==> config.mk <==
export PLATFORM = asap7
export DESIGN_NAME = comp
export DESIGN_NICKNAME = d
export VERILOG_FILES = /design/src/rtl/comp_pkg.sv /design/src/rtl/comp_cell.sv /design/src/rtl/comp.sv
export SDC_FILE = /design/constraint.sdc
export NUM_CORES = 1
export LEC_CHECK = 0
export ABC_AREA = 1
export CELL_PAD_IN_SITES_DETAIL_PLACEMENT = 0
export CELL_PAD_IN_SITES_GLOBAL_PLACEMENT = 1
export CORE_AREA = 1 1 5.1 5.3
export CORNER = TC
export DETAILED_ROUTE_END_ITERATION = 12
export DIE_AREA = 0 0 6.1 6.3
export DONT_BUFFER_PORTS = 1
export PLACE_DENSITY_LB_ADDON = 0.1
export SYNTH_ARGS = -nofsm -noshare
export SYNTH_HDL_FRONTEND = slang
export SYNTH_SLANG_ARGS = --single-unit
==> constraint.sdc <==
# times in ps, capacitances in fF
create_clock -name clk -period 150 [get_ports clk]
set_input_delay 30 -clock clk [delete_from_list [all_inputs] [get_ports clk]]
set_output_delay 30 -clock clk [all_outputs]
set_load 0.5 [all_outputs]
==> src/rtl/comp_pkg.sv <==
// comp_pkg: result encoding and flag decode shared by the comparator
package comp_pkg;
  typedef enum logic [1:0] {
    CMP_EQ = 2'b00,
    CMP_LT = 2'b01,
    CMP_GT = 2'b10
  } cmp_res_t;
  typedef struct packed {
    logic eq;
    logic lt;
    logic gt;
  } cmp_flags_t;
  function automatic cmp_flags_t cmp_decode(cmp_res_t r);
    return cmp_flags_t'{eq: r == CMP_EQ, lt: r == CMP_LT, gt: r == CMP_GT};
  endfunction
endpackage

==> src/rtl/comp_cell.sv <==
// comp_cell: one bit of an MSB-first magnitude chain
module comp_cell (
  input  logic eq_in,
  input  logic gt_in,
  input  logic a,
  input  logic b,
  output logic eq_out,
  output logic gt_out
);
  assign eq_out = eq_in & ~(a ^ b);
  assign gt_out = gt_in | (eq_in & a & ~b);
endmodule

==> src/rtl/comp.sv <==
// comp: registered signed/unsigned magnitude comparator; COMP_STATS_EN adds mismatch_cnt
module comp
  import comp_pkg::*;
#(
  parameter int WIDTH = 1,
  parameter int CNT_W = 16
) (
  input  logic             clk,
  input  logic             rst,
  input  logic [WIDTH-1:0] a,
  input  logic [WIDTH-1:0] b,
  input  logic             signed_mode,
  input  logic             in_valid,
  output logic             z,
  output logic             eq_q,
  output logic             lt_q,
  output logic             gt_q,
`ifdef COMP_STATS_EN
  output logic [CNT_W-1:0] mismatch_cnt,
`endif
  output logic             out_valid
);
  logic [WIDTH-1:0] ax, bx;
  logic [WIDTH:0] eq_c, gt_c;
  cmp_res_t res;
  cmp_flags_t f;
  if (WIDTH < 1 || WIDTH > 64 || CNT_W < 1) begin : g_bad
    $error("comp: illegal WIDTH or CNT_W");
  end
  assign z = a == b;
  always_comb begin
    ax = a;
    bx = b;
    ax[WIDTH-1] = a[WIDTH-1] ^ signed_mode;
    bx[WIDTH-1] = b[WIDTH-1] ^ signed_mode;
  end
  assign eq_c[WIDTH] = 1'b1;
  assign gt_c[WIDTH] = 1'b0;
  for (genvar i = 0; i < WIDTH; i++) begin : g_cell
    comp_cell u_cell (
      .eq_in (eq_c[i+1]),
      .gt_in (gt_c[i+1]),
      .a     (ax[i]),
      .b     (bx[i]),
      .eq_out(eq_c[i]),
      .gt_out(gt_c[i])
    );
  end
  assign res = eq_c[0] ? CMP_EQ : gt_c[0] ? CMP_GT : CMP_LT;
  assign f = cmp_decode(res);
  always_ff @(posedge clk) begin
    if (rst) begin
      eq_q <= 1'b0;
      lt_q <= 1'b0;
      gt_q <= 1'b0;
      out_valid <= 1'b0;
    end else begin
      out_valid <= in_valid;
      if (in_valid) begin
        eq_q <= f.eq;
        lt_q <= f.lt;
        gt_q <= f.gt;
      end
    end
  end
`ifdef COMP_STATS_EN
  always_ff @(posedge clk) begin
    if (rst) mismatch_cnt <= '0;
    else if (in_valid && !eq_c[0] && !(&mismatch_cnt)) mismatch_cnt <= mismatch_cnt + CNT_W'(1);
  end
`endif
endmodule

Yosys cells after proc, flatten, opt, wreduce, memory -nomap -nowiden:

Index checks and enable logic that the tools add are counted.

* add/subtract/negate cells: 0
* equal/unequal tests: 3
* $lt $le $gt $ge: 0
* bitwise gates (word level): 5
* div/mod/pow operators: 0
* reductions and logical operators: 1
* shift operators: 0
* muxes and demuxes: 2
* multiply operators: 0

Operators by type and width (number)
* 2-to-1 mux 2 bit: 2
* XOR 1 bit: 3
* == test 2 x 1 -> 1 bit (second input constant): 1
* == test 2 bit (second input constant): 1
* logical NOT 2 bit: 1
* AND 1 bit: 1
* == test 1 bit: 1
* NOT 1 bit: 1

* output and inout bits: 5
* memories kept: 0
* memory bits (writable): 0
* memory bits (read-only): 0
* bits in latches: 0
* flip-flop bits (word level): 4
* bits of input ports: 6
* logic and storage cells: 15

Logic depth before layout (Yosys ltp):

Gate-level depths: netlist of the first run.

* depth in word-level cells: 6
* mapped depth: 4
* gate-level depth less buffers: 4

Modules after synthesis:

From an unflattened synthesis of the first run, not the netlist that was laid out.

* cells, all modules: 34
* area total of the unflattened synthesis: 3.966 um^2

Modules (own cells, without submodules)
* comp: times used 1, cells each 26, area each 3.237 um^2, sequential area each 1.166 um^2
* comp_cell: times used 1, cells each 8, area each 0.729 um^2, sequential area each 0.000 um^2

Worst setup path before layout of the first run:

Ideal clock, no wire load.

* path type: register to register
* from: reg, netlist name gt_q
* to: reg gt_q
* library setup time: 20.9 ps
* clock period less this slack: 110.6 ps
* buffers on the path: 0
* setup slack: 39.4 ps
* cell stages (with the launch flop): 3
* required time: 129.1 ps
* arrival time: 89.7 ps
* path through: DFFHQNx1 > OR3x1 > OAI21x1

RTL lines
* end signal, assigned: RTL line comp.sv:62 `gt_q <= f.gt;`
* end, declared: RTL line comp.sv:17 `output logic gt_q,`

Worst setup path in the final report of the first run:

* from: reg gt_q
* to: out gt_q

No word-level cell between the ends.

==> results.md, run 1 <==
* Status: finished, final reports clean
* Fmax at 7880 MHz
* Crit path launch type: flop
* Critical Path Slowest Stage Cell: DFFHQNx1
* Synth area leader: DFFHQNx1
* Fin crit share at 84.6%
* Filler instances at 91
* Power density over the cells at 18,500 nW/um^2
* I/O pin count at 11
* Total CTS buffers at 3
* Top delay family on crit path: flip-flops
* Area fraction of the dominant cell type after synthesis at 37.9%
* Total track usage at 2.09%
* Routed Wire Length at 53 microns
* Post-synthesis net count at 29
* Syn avg cell area at 0.134 sq um
* Final setup viols at 0
* Max Root-Sink Buffers at 2
* Routed length per instance at 0.914 microns
* CTS tree: built
* Dpl hpwl at 47.3 microns
* WS Path Type: reg -> out
* Drt drc at 0
* Postcts setup bufs at 0
* Port Buffer Count at 0
* Worst-case vdd ir drop at 3.81 mV
* Slew Limit Fails at 0
* Vias per cell at 3.29
* Clock skew at 0 ps
* Clock root buffer: BUFx2
* Gpl congestion at 0.469
* TritonCTS Sinks at 4
* Max transition margin at 91.3%
* Global-route wire length before repair at 86 microns
* Final Util at 26.3%
* Cells taking the most area after synthesis: DFFHQNx1 38%, XOR2x1 11%, AOI21x1 7.6%, INVx1 7.1%, AO21x1 5.7%
* Critical Path RT at 120 ps
* Final hold slack at 4.66 ps
* Area Overhead vs Synth at 40.3%
* Largest net degree at the start of global routing at 5
* Max Cap Viol at 0
* Gate Count Post-Synth at 23
* Die width at 6.10 microns
* Count of different cell masters after synthesis at 12
* Vias in the first global route at 220
* Min cycle time layout at 127 ps
* Post-Syn Area at 3.08 sq um
* Worst slew pin tran at 27.7 ps
* Worst path bufs/invs at 1
* Drt first pass iters at 1
* Clk slew on worst S/H paths at 10 ps
* Inserted Diodes at 0
* CP Cell Sequence: INVx1
* Unrepaired setup endpoints after global routing: false
* CP Max Fanout at 2
* Setup TNS at 0 ps
* Synthesized flop and latch total at 4
* YS warnings at 1
* Routed Antenna Nets at 0
* Min-Delay Path Class: in -> reg
* # H-tree levels at 1
* Grt ovf at 0
* Final nets at 36
* Die Ht at 6.30 microns
* # rows at 15
* Lkg Pwr at 2.68 nW
* Starting density of the core at 18.8%
* Core Area at 16.4 sq um
* Die ar. at 38.4 sq um
* CP Capture Type: primary output
* Critical Path AT at 97 ps
* Hold Fails Final Rpt at 0
* Max incr delay on CP at 51 ps
* Register area share after synthesis at 37.9%
* Worst skew pair latency at 33 ps
* Share of cells above drive strength 1 at 32.1%
* Most frequent cells in the layout: 5 x INVx1, 5 x BUFx2, 4 x DFFHQNx1
* Routed vias at 191
* DRT iter0 DRCs at 0
==> flip-flops by register name, indices dropped and copies added, names as in the netlist <==
register   flops
eq_q           1
gt_q           1
out_valid      1
lt_q           1
==> Yosys cell counts (all sizes together) <==
master / number
INV: 6
DFFHQN: 4
XOR2: 3
AO21: 2
AOI21: 2
NAND2: 2
NOR2: 1
OAI21: 1
OR3: 1
XNOR2: 1
==> power breakdown <==
part           internal (mW)  switching [mW]
registers             0.0343        0.000939
clock network         0.0201          0.0116
logic                0.00678         0.00633
total                 0.0612          0.0189
==> layer usage <==
metal / track usage [%] / vias to the layer above / wire length, microns
M2: 3.26 / 93 / 21
M6: 0 / 0 / 0
M3: 2.93 / 16 / 20
M4: 2.75 / 7 / 9
M1: - / 75 / -
M5: 1.85 / 0 / 2
M7: 0 / - / 0
==> per-stage QoR <==
step / area (sq um) / std cells / total power [mW] / worst slack, ps
after global routing: 4.32 / 58 / 0.0834 / 17.1
after global placement: 3.95 / 53 / 0.0476 / 38.2
after floorplan: 3.08 / 23 / 0.0465 / 39.4
after detailed placement: 3.95 / 53 / 0.0476 / 36.9
after CTS: 4.32 / 58 / 0.0811 / 21.1
final: 4.32 / 58 / 0.0800 / 23.1
==> logic make-up after synthesis <==
family	Yosys count	share of synthesized area (%)
AO/OA/AOI/OAI	5	17.1
buffers and inverters	6	9.95
AND/OR/NAND/NOR	4	13.3
flip-flops	4	37.9
XOR/XNOR	4	21.8
==> path summary, 6_finish.rpt <==
check	from	end	slack, ps	cells past startpoint
setup reg to reg	gt_q	gt_q	42	2
setup / recovery	gt_q	gt_q	23	1
hold reg to reg	gt_q	gt_q	65	2
hold / removal	rst	lt_q	5	2
==> timing repair <==
item                      in CTS  in global routing
hold buffers                   2                  0
gates resized for setup        0                  0
hold endpoints to repair       3                  0
==> final cells by class <==
type / count / area (sq um) / area share (%)
Tap cell: 30 / 0.875 / 20.3
Multi-Input combinational cell: 13 / 1.60 / 37.2
Inverter: 6 / 0.306 / 7.09
Timing Repair Buffer: 2 / 0.146 / 3.38
Sequential cell: 4 / 1.17 / 27.0
Clock buffer: 3 / 0.219 / 5.07
Power figures use the tool's default switching activity.
==> inputs of run 2 (changes only) <==
==> constraint.sdc (replaced) <==
# times in ps, capacitances in fF
create_clock -name clk -period 120 [get_ports clk]
set_input_delay 24 -clock clk [delete_from_list [all_inputs] [get_ports clk]]
set_output_delay 24 -clock clk [all_outputs]
set_load 0.5 [all_outputs]
==> results.md, run 2 (synthesized netlist as in run 1, its figures left out) <==
* Origin of the critical flop-to-flop path: gt_q (unchanged)
* Hold depth at 2 (unchanged)
* Drt first pass iters at 1 (unchanged)
* CP Cell Sequence: INVx1 (unchanged)
* Final setup viols at 3 (was 0)
* Reg2Reg Setup Slack at 12 ps (was 42 ps)
* Grt ovf at 0 (unchanged)
* Starting density of the core at 18.8% (unchanged)
* Total CTS buffers at 3 (unchanged)
* Max Cap Viol at 0 (unchanged)
* Fmax at 8270 MHz
* Clk slew on worst S/H paths at 10 ps (about the same)
* Max incr delay on CP at 51 ps (about the same)
* WS Path Type: reg -> out (unchanged)
* Share of cells above drive strength 1 at 32.1% (unchanged)
* Total power at 101 uW (was 80.0 uW)
* Worst skew pair latency at 33 ps (about the same)
* CP Max Fanout at 2 (unchanged)
* I/O pin count at 11 (unchanged)
* Routed Antenna Nets at 0 (unchanged)
* Inserted Diodes at 0 (unchanged)
* Critical Path Slowest Stage Cell: DFFHQNx1 (unchanged)
* Area Overhead vs Synth at 40.3% (unchanged)
* Dpl hpwl at 47.3 microns (unchanged)
* Most frequent cells in the layout: 5 x INVx1, 5 x BUFx2, 4 x DFFHQNx1 (unchanged)
* Final nets at 36 (unchanged)
* Unrepaired setup endpoints after global routing: true (was false)
* FF+latch area at 1.17 sq um (unchanged)
* Port Buffer Count at 0 (unchanged)
* Fin crit share at 101%
* Global-route wire length before repair at 82 microns (was 86 microns)
* Max transition margin at 91.1% (was 91.3%)
* Worst path bufs/invs at 1 (unchanged)
* Filler instances at 91 (unchanged)
* Min cycle time layout at 121 ps
* Top delay family on crit path: flip-flops (unchanged)
* Hold path start: signed_mode (was rst)
* Total track usage at 1.98% (was 2.09%)
* Vias in the first global route at 222 (was 220)
* Crit path launch type: flop (unchanged)
* Power density over the cells at 23,300 nW/um^2 (was 18,500 nW/um^2)
* Status: finished, violations left (was finished, final reports clean)
* Gpl congestion at 0.469 (unchanged)
* Setup TNS at -1.62 ps (was 0 ps)
* Clock root buffer: BUFx2 (unchanged)
* Min-Delay Path Class: in -> reg (unchanged)
* Critical Path RT at 96 ps (was 120 ps)
* Largest net degree at the start of global routing at 5 (unchanged)
* Reg2Reg Depth at 2 (unchanged)
* TritonCTS Sinks at 4 (unchanged)
* Clock skew at 0 ps (unchanged)
* # rows at 15 (unchanged)
* Lkg Pwr at 2.68 nW (unchanged)
* Hold Fails Final Rpt at 0 (unchanged)
* CTS tree: built (unchanged)
* Setup crit start: gt_q (unchanged)
* Hold Path End: gt_q (was lt_q)
* DRT iter0 DRCs at 0 (unchanged)
* Final instance area at 4.32 sq um (unchanged)
* Max Root-Sink Buffers at 2 (unchanged)
* CP Capture Type: primary output (unchanged)
* Routed vias at 194 (was 191)
* Worst slew pin tran at 28.6 ps (was 27.7 ps)
* # H-tree levels at 1 (unchanged)
* Routed Wire Length at 50 microns (was 53 microns)
* Slew Limit Fails at 0 (unchanged)
* FF-to-FF End: gt_q (unchanged)
* Routed length per instance at 0.862 microns (was 0.914 microns)
* Failing checks: negative setup slack
* Critical Path AT at 97 ps (about the same)
* Area taken by multi-input logic gates at 1.60 sq um (unchanged)
* Die width at 6.10 microns (unchanged)
* Core Area at 16.4 sq um (unchanged)
* Worst setup margin at -0.861 ps (was 23.1 ps)
* Vias per cell at 3.34 (was 3.29)
* Drt drc at 0 (unchanged)
* Die Ht at 6.30 microns (unchanged)
* Worst-case vdd ir drop at 4.77 mV (was 3.81 mV)
* Die ar. at 38.4 sq um (unchanged)
* Placed Area at 3.95 sq um (unchanged)
[run 2: cell counts in the layout (fill, tap and decap cells not counted)]
No cell type changed its count.
[run 2: layout make-up]
cell class                 instances  area share (%)
tap                               30            20.3
sequential                         4            27.0
multi-input combinational         13            37.2
timing repair buffer               2            3.38
clock buffer                       3            5.07
inverter                           6            7.09
[run 2: worst max path at each step]
stage	slack [ps]	to	cells past startpoint
after CTS	-3	gt_q	1
after floorplan	9	gt_q	2
final	-0.9	gt_q	1
after detailed placement	7	gt_q	2
after global routing	-7	gt_q	1
after global placement	8	gt_q	2
[run 2: what timing repair did]
item                       CTS  global route
hold endpoints to repair     4             0
setup buffers                0             0
hold buffers                 2             0
setup endpoints to repair    3             3
resized for setup            0             0
[run 2: worst reg2reg max path, stage delays in order (launching register included)]
cell and delay [ps]:
DFFHQNx1 51, OR3x1 35, OAI21x1 9
[run 2: routing by layer]
metal,part of all wire (%),vias to the layer above,GRT usage (%),wire [microns]
M7,0,-,0,0
M1,-,75,-,-
M2,40,95,2.96,20
M6,0,0,0,0
M4,14,7,2.64,7
M5,4.0,0,1.85,2
M3,38,17,2.77,19
[run 2: stage by stage]
stage	hold slack [ps]	instances	utilization, %	setup slack [ps]
floorplan	20.5	23	-	9.44
global placement	21.2	53	24.1	8.18
detailed placement	21.4	53	24.1	6.89
CTS	1.84	58	26.3	-2.89
global route	0.983	58	26.3	-6.91
finish	2.32	58	26.3	-0.861
[run 2: where the power goes]
part           switching [mW]  internal, mW  total, mW
clock network          0.0145        0.0251     0.0395
registers             0.00117        0.0429     0.0441
logic                 0.00847       0.00844     0.0169
total                  0.0241        0.0764      0.101
==> inputs of run 3 (changes only) <==
--- a/config.mk
+++ b/config.mk
@@ -6,8 +6,8 @@
 export NUM_CORES = 1
 export LEC_CHECK = 0
 export ABC_AREA = 1
-export CELL_PAD_IN_SITES_DETAIL_PLACEMENT = 0
-export CELL_PAD_IN_SITES_GLOBAL_PLACEMENT = 1
+export CELL_PAD_IN_SITES_DETAIL_PLACEMENT = 1
+export CELL_PAD_IN_SITES_GLOBAL_PLACEMENT = 2
 export CORE_AREA = 1 1 5.1 5.3
 export CORNER = TC
 export DETAILED_ROUTE_END_ITERATION = 12
==> constraint.sdc (replaced) <==
# times in ps, capacitances in fF
create_clock -name clk -period 128 [get_ports clk]
set_input_delay 25.6 -clock clk [delete_from_list [all_inputs] [get_ports clk]]
set_output_delay 25.6 -clock clk [all_outputs]
set_load 0.5 [all_outputs]
==> results.md, run 3 (synthesized netlist as in run 1, its figures left out) <==
* Unrepaired setup endpoints after global routing: true (unchanged)
* FF+latch area at 1.17 sq um (unchanged)
* Clk slew on worst S/H paths at 10 ps (about the same)
* DRT iter0 DRCs at 2 (was 0)
* Most common cell after layout, fill and taps aside: BUFx2
* Crit path launch type: flop (unchanged)
* Port Buffer Count at 0 (unchanged)
* # H-tree levels at 1 (unchanged)
* Status: finished, final reports clean (was finished, violations left)
* I/O pin count at 11 (unchanged)
* Die ar. at 38.4 sq um (unchanged)
* Reg2Reg Depth at 3 (was 2)
* TritonCTS Sinks at 4 (unchanged)
* Critical Path Slowest Stage Cell: DFFHQNx1 (unchanged)
* Die Ht at 6.30 microns (unchanged)
* Total CTS buffers at 3 (unchanged)
* Share of cells above drive strength 1 at 36.7% (was 32.1%)
* Max Root-Sink Buffers at 2 (unchanged)
* WS Path Type: reg -> out (unchanged)
* Gpl congestion at 0.476 (was 0.469)
* Final Util at 27.2% (was 26.3%)
* Final hold slack at 1.02 ps (was 2.32 ps)
* Worst skew pair latency at 34 ps (was 33 ps)
* Fmax at 8040 MHz
* Dpl hpwl at 48.2 microns (was 47.3 microns)
* Inserted Diodes at 0 (unchanged)
* Area taken by multi-input logic gates at 1.60 sq um (unchanged)
* Clock root buffer: BUFx2 (unchanged)
* Min-Delay Path Class: in -> reg (unchanged)
* CP Capture Type: primary output (unchanged)
* Wl on M2 at 18 microns (was 20 microns)
* Worst setup margin at 3.59 ps (was -0.861 ps)
* M3 wire length at 23 microns (was 19 microns)
* Worst path bufs/invs at 1 (unchanged)
* Routed M4 length at 8 microns (was 7 microns)
* Total track usage at 2.13% (was 1.98%)
* Max Cap Viol at 0 (unchanged)
* Routed Antenna Nets at 0 (unchanged)
* Worst-case vdd ir drop at 3.28 mV (was 4.77 mV)
* Fin crit share at 97.2%
* Critical Path AT at 99 ps (was 97 ps)
* Global-route wire length before repair at 91 microns (was 82 microns)
* # resized after CTS at 0 (unchanged)
* CTS tree: built (unchanged)
* Vias per cell at 3.47 (was 3.34)
* CP Max Fanout at 2 (unchanged)
* WP depth at 1 (unchanged)
* Hold depth at 2 (unchanged)
* Drt drc at 0 (unchanged)
* Min cycle time layout at 124 ps
* Power density over the cells at 21,700 nW/um^2 (was 23,300 nW/um^2)
* Hold Fails Final Rpt at 0 (unchanged)
* Worst slew pin tran at 27.8 ps (was 28.6 ps)
* Grt ovf at 0 (unchanged)
* Area Overhead vs Synth at 45.0% (was 40.3%)
* Clock skew at 0 ps (unchanged)
* Top delay family on crit path: flip-flops (unchanged)
* Largest net degree at the start of global routing at 4 (was 5)
* Max incr delay on CP at 52 ps (was 51 ps)
* # rows at 15 (unchanged)
* Most frequent cells in the layout: 7 x BUFx2, 5 x INVx1, 4 x DFFHQNx1 (was 5 x INVx1, 5 x BUFx2, 4 x DFFHQNx1)
* Final setup viols at 0 (was 3)
* Drt first pass iters at 2 (was 1)
* Routed length per instance at 0.950 microns (was 0.862 microns)
* CP Cell Sequence: INVx1 (unchanged)
* Critical Path RT at 102 ps (was 96 ps)
* Starting density of the core at 18.8% (unchanged)
* Routed Wire Length at 57 microns (was 50 microns)
* Max transition margin at 91.3% (was 91.1%)
* Core Area at 16.4 sq um (unchanged)
* Lkg Pwr at 2.84 nW (was 2.68 nW)
* Slew Limit Fails at 0 (unchanged)
* Filler instances at 100 (was 91)
* Dpl ws at 14.0 ps (was 6.89 ps)
* Routed vias at 208 (was 194)
* Die width at 6.10 microns (unchanged)
* Vias in the first global route at 226 (was 222)
* Final nets at 38 (was 36)
run 3: power breakdown:
group | total, mW | internal, mW | switching [mW]
sequential | 0.0413 | 0.0402 | 0.00114
clock | 0.0386 | 0.0236 | 0.0150
combinational | 0.0168 | 0.00886 | 0.00797
total | 0.0967 | 0.0726 | 0.0241
run 3: final timing paths:
| path | start | end | slack [ps] |
|---|---|---|---|
| max | lt_q | lt_q | 4 |
| min | rst | gt_q | 1 |
| max reg2reg | lt_q | lt_q | 8 |
| min reg2reg | gt_q | gt_q | 65 |
run 3: per-stage QoR:
| stage | instance area (sq um) | cells | power, mW | TNS, ps |
|---|---|---|---|---|
| after floorplan | 3.08 | 23 | 0.0545 | 0 |
| after global placement | 3.95 | 53 | 0.0558 | 0 |
| after detailed placement | 3.95 | 53 | 0.0558 | 0 |
| after CTS | 4.39 | 59 | 0.0969 | 0 |
| after global routing | 4.46 | 60 | 0.100 | -0.947 |
| final | 4.46 | 60 | 0.0967 | 0 |
run 3: what timing repair did:
action,4_1_cts,5_1_grt
setup buffers,0,0
setup endpoints to repair,0,2
hold buffers,3,1
endpoints found under the hold margin,3,1
run 3: cell type report:
type,instances,share of cell area (%)
multi-input cells,13,35.9
flip-flops and latches,4,26.1
well taps,30,19.6
inverters,6,6.86
repair buffers,4,6.54
clock buffers,3,4.90
run 3: per-layer routing:
metal / vias up / share of wire (%) / global-route usage (%)
M6: 0 / 0 / 0
M4: 9 / 14 / 1.38
M3: 16 / 40 / 3.25
M2: 102 / 32 / 3.27
M7: - / 0 / 0
M1: 81 / - / -
M5: 0 / 11 / 2.94
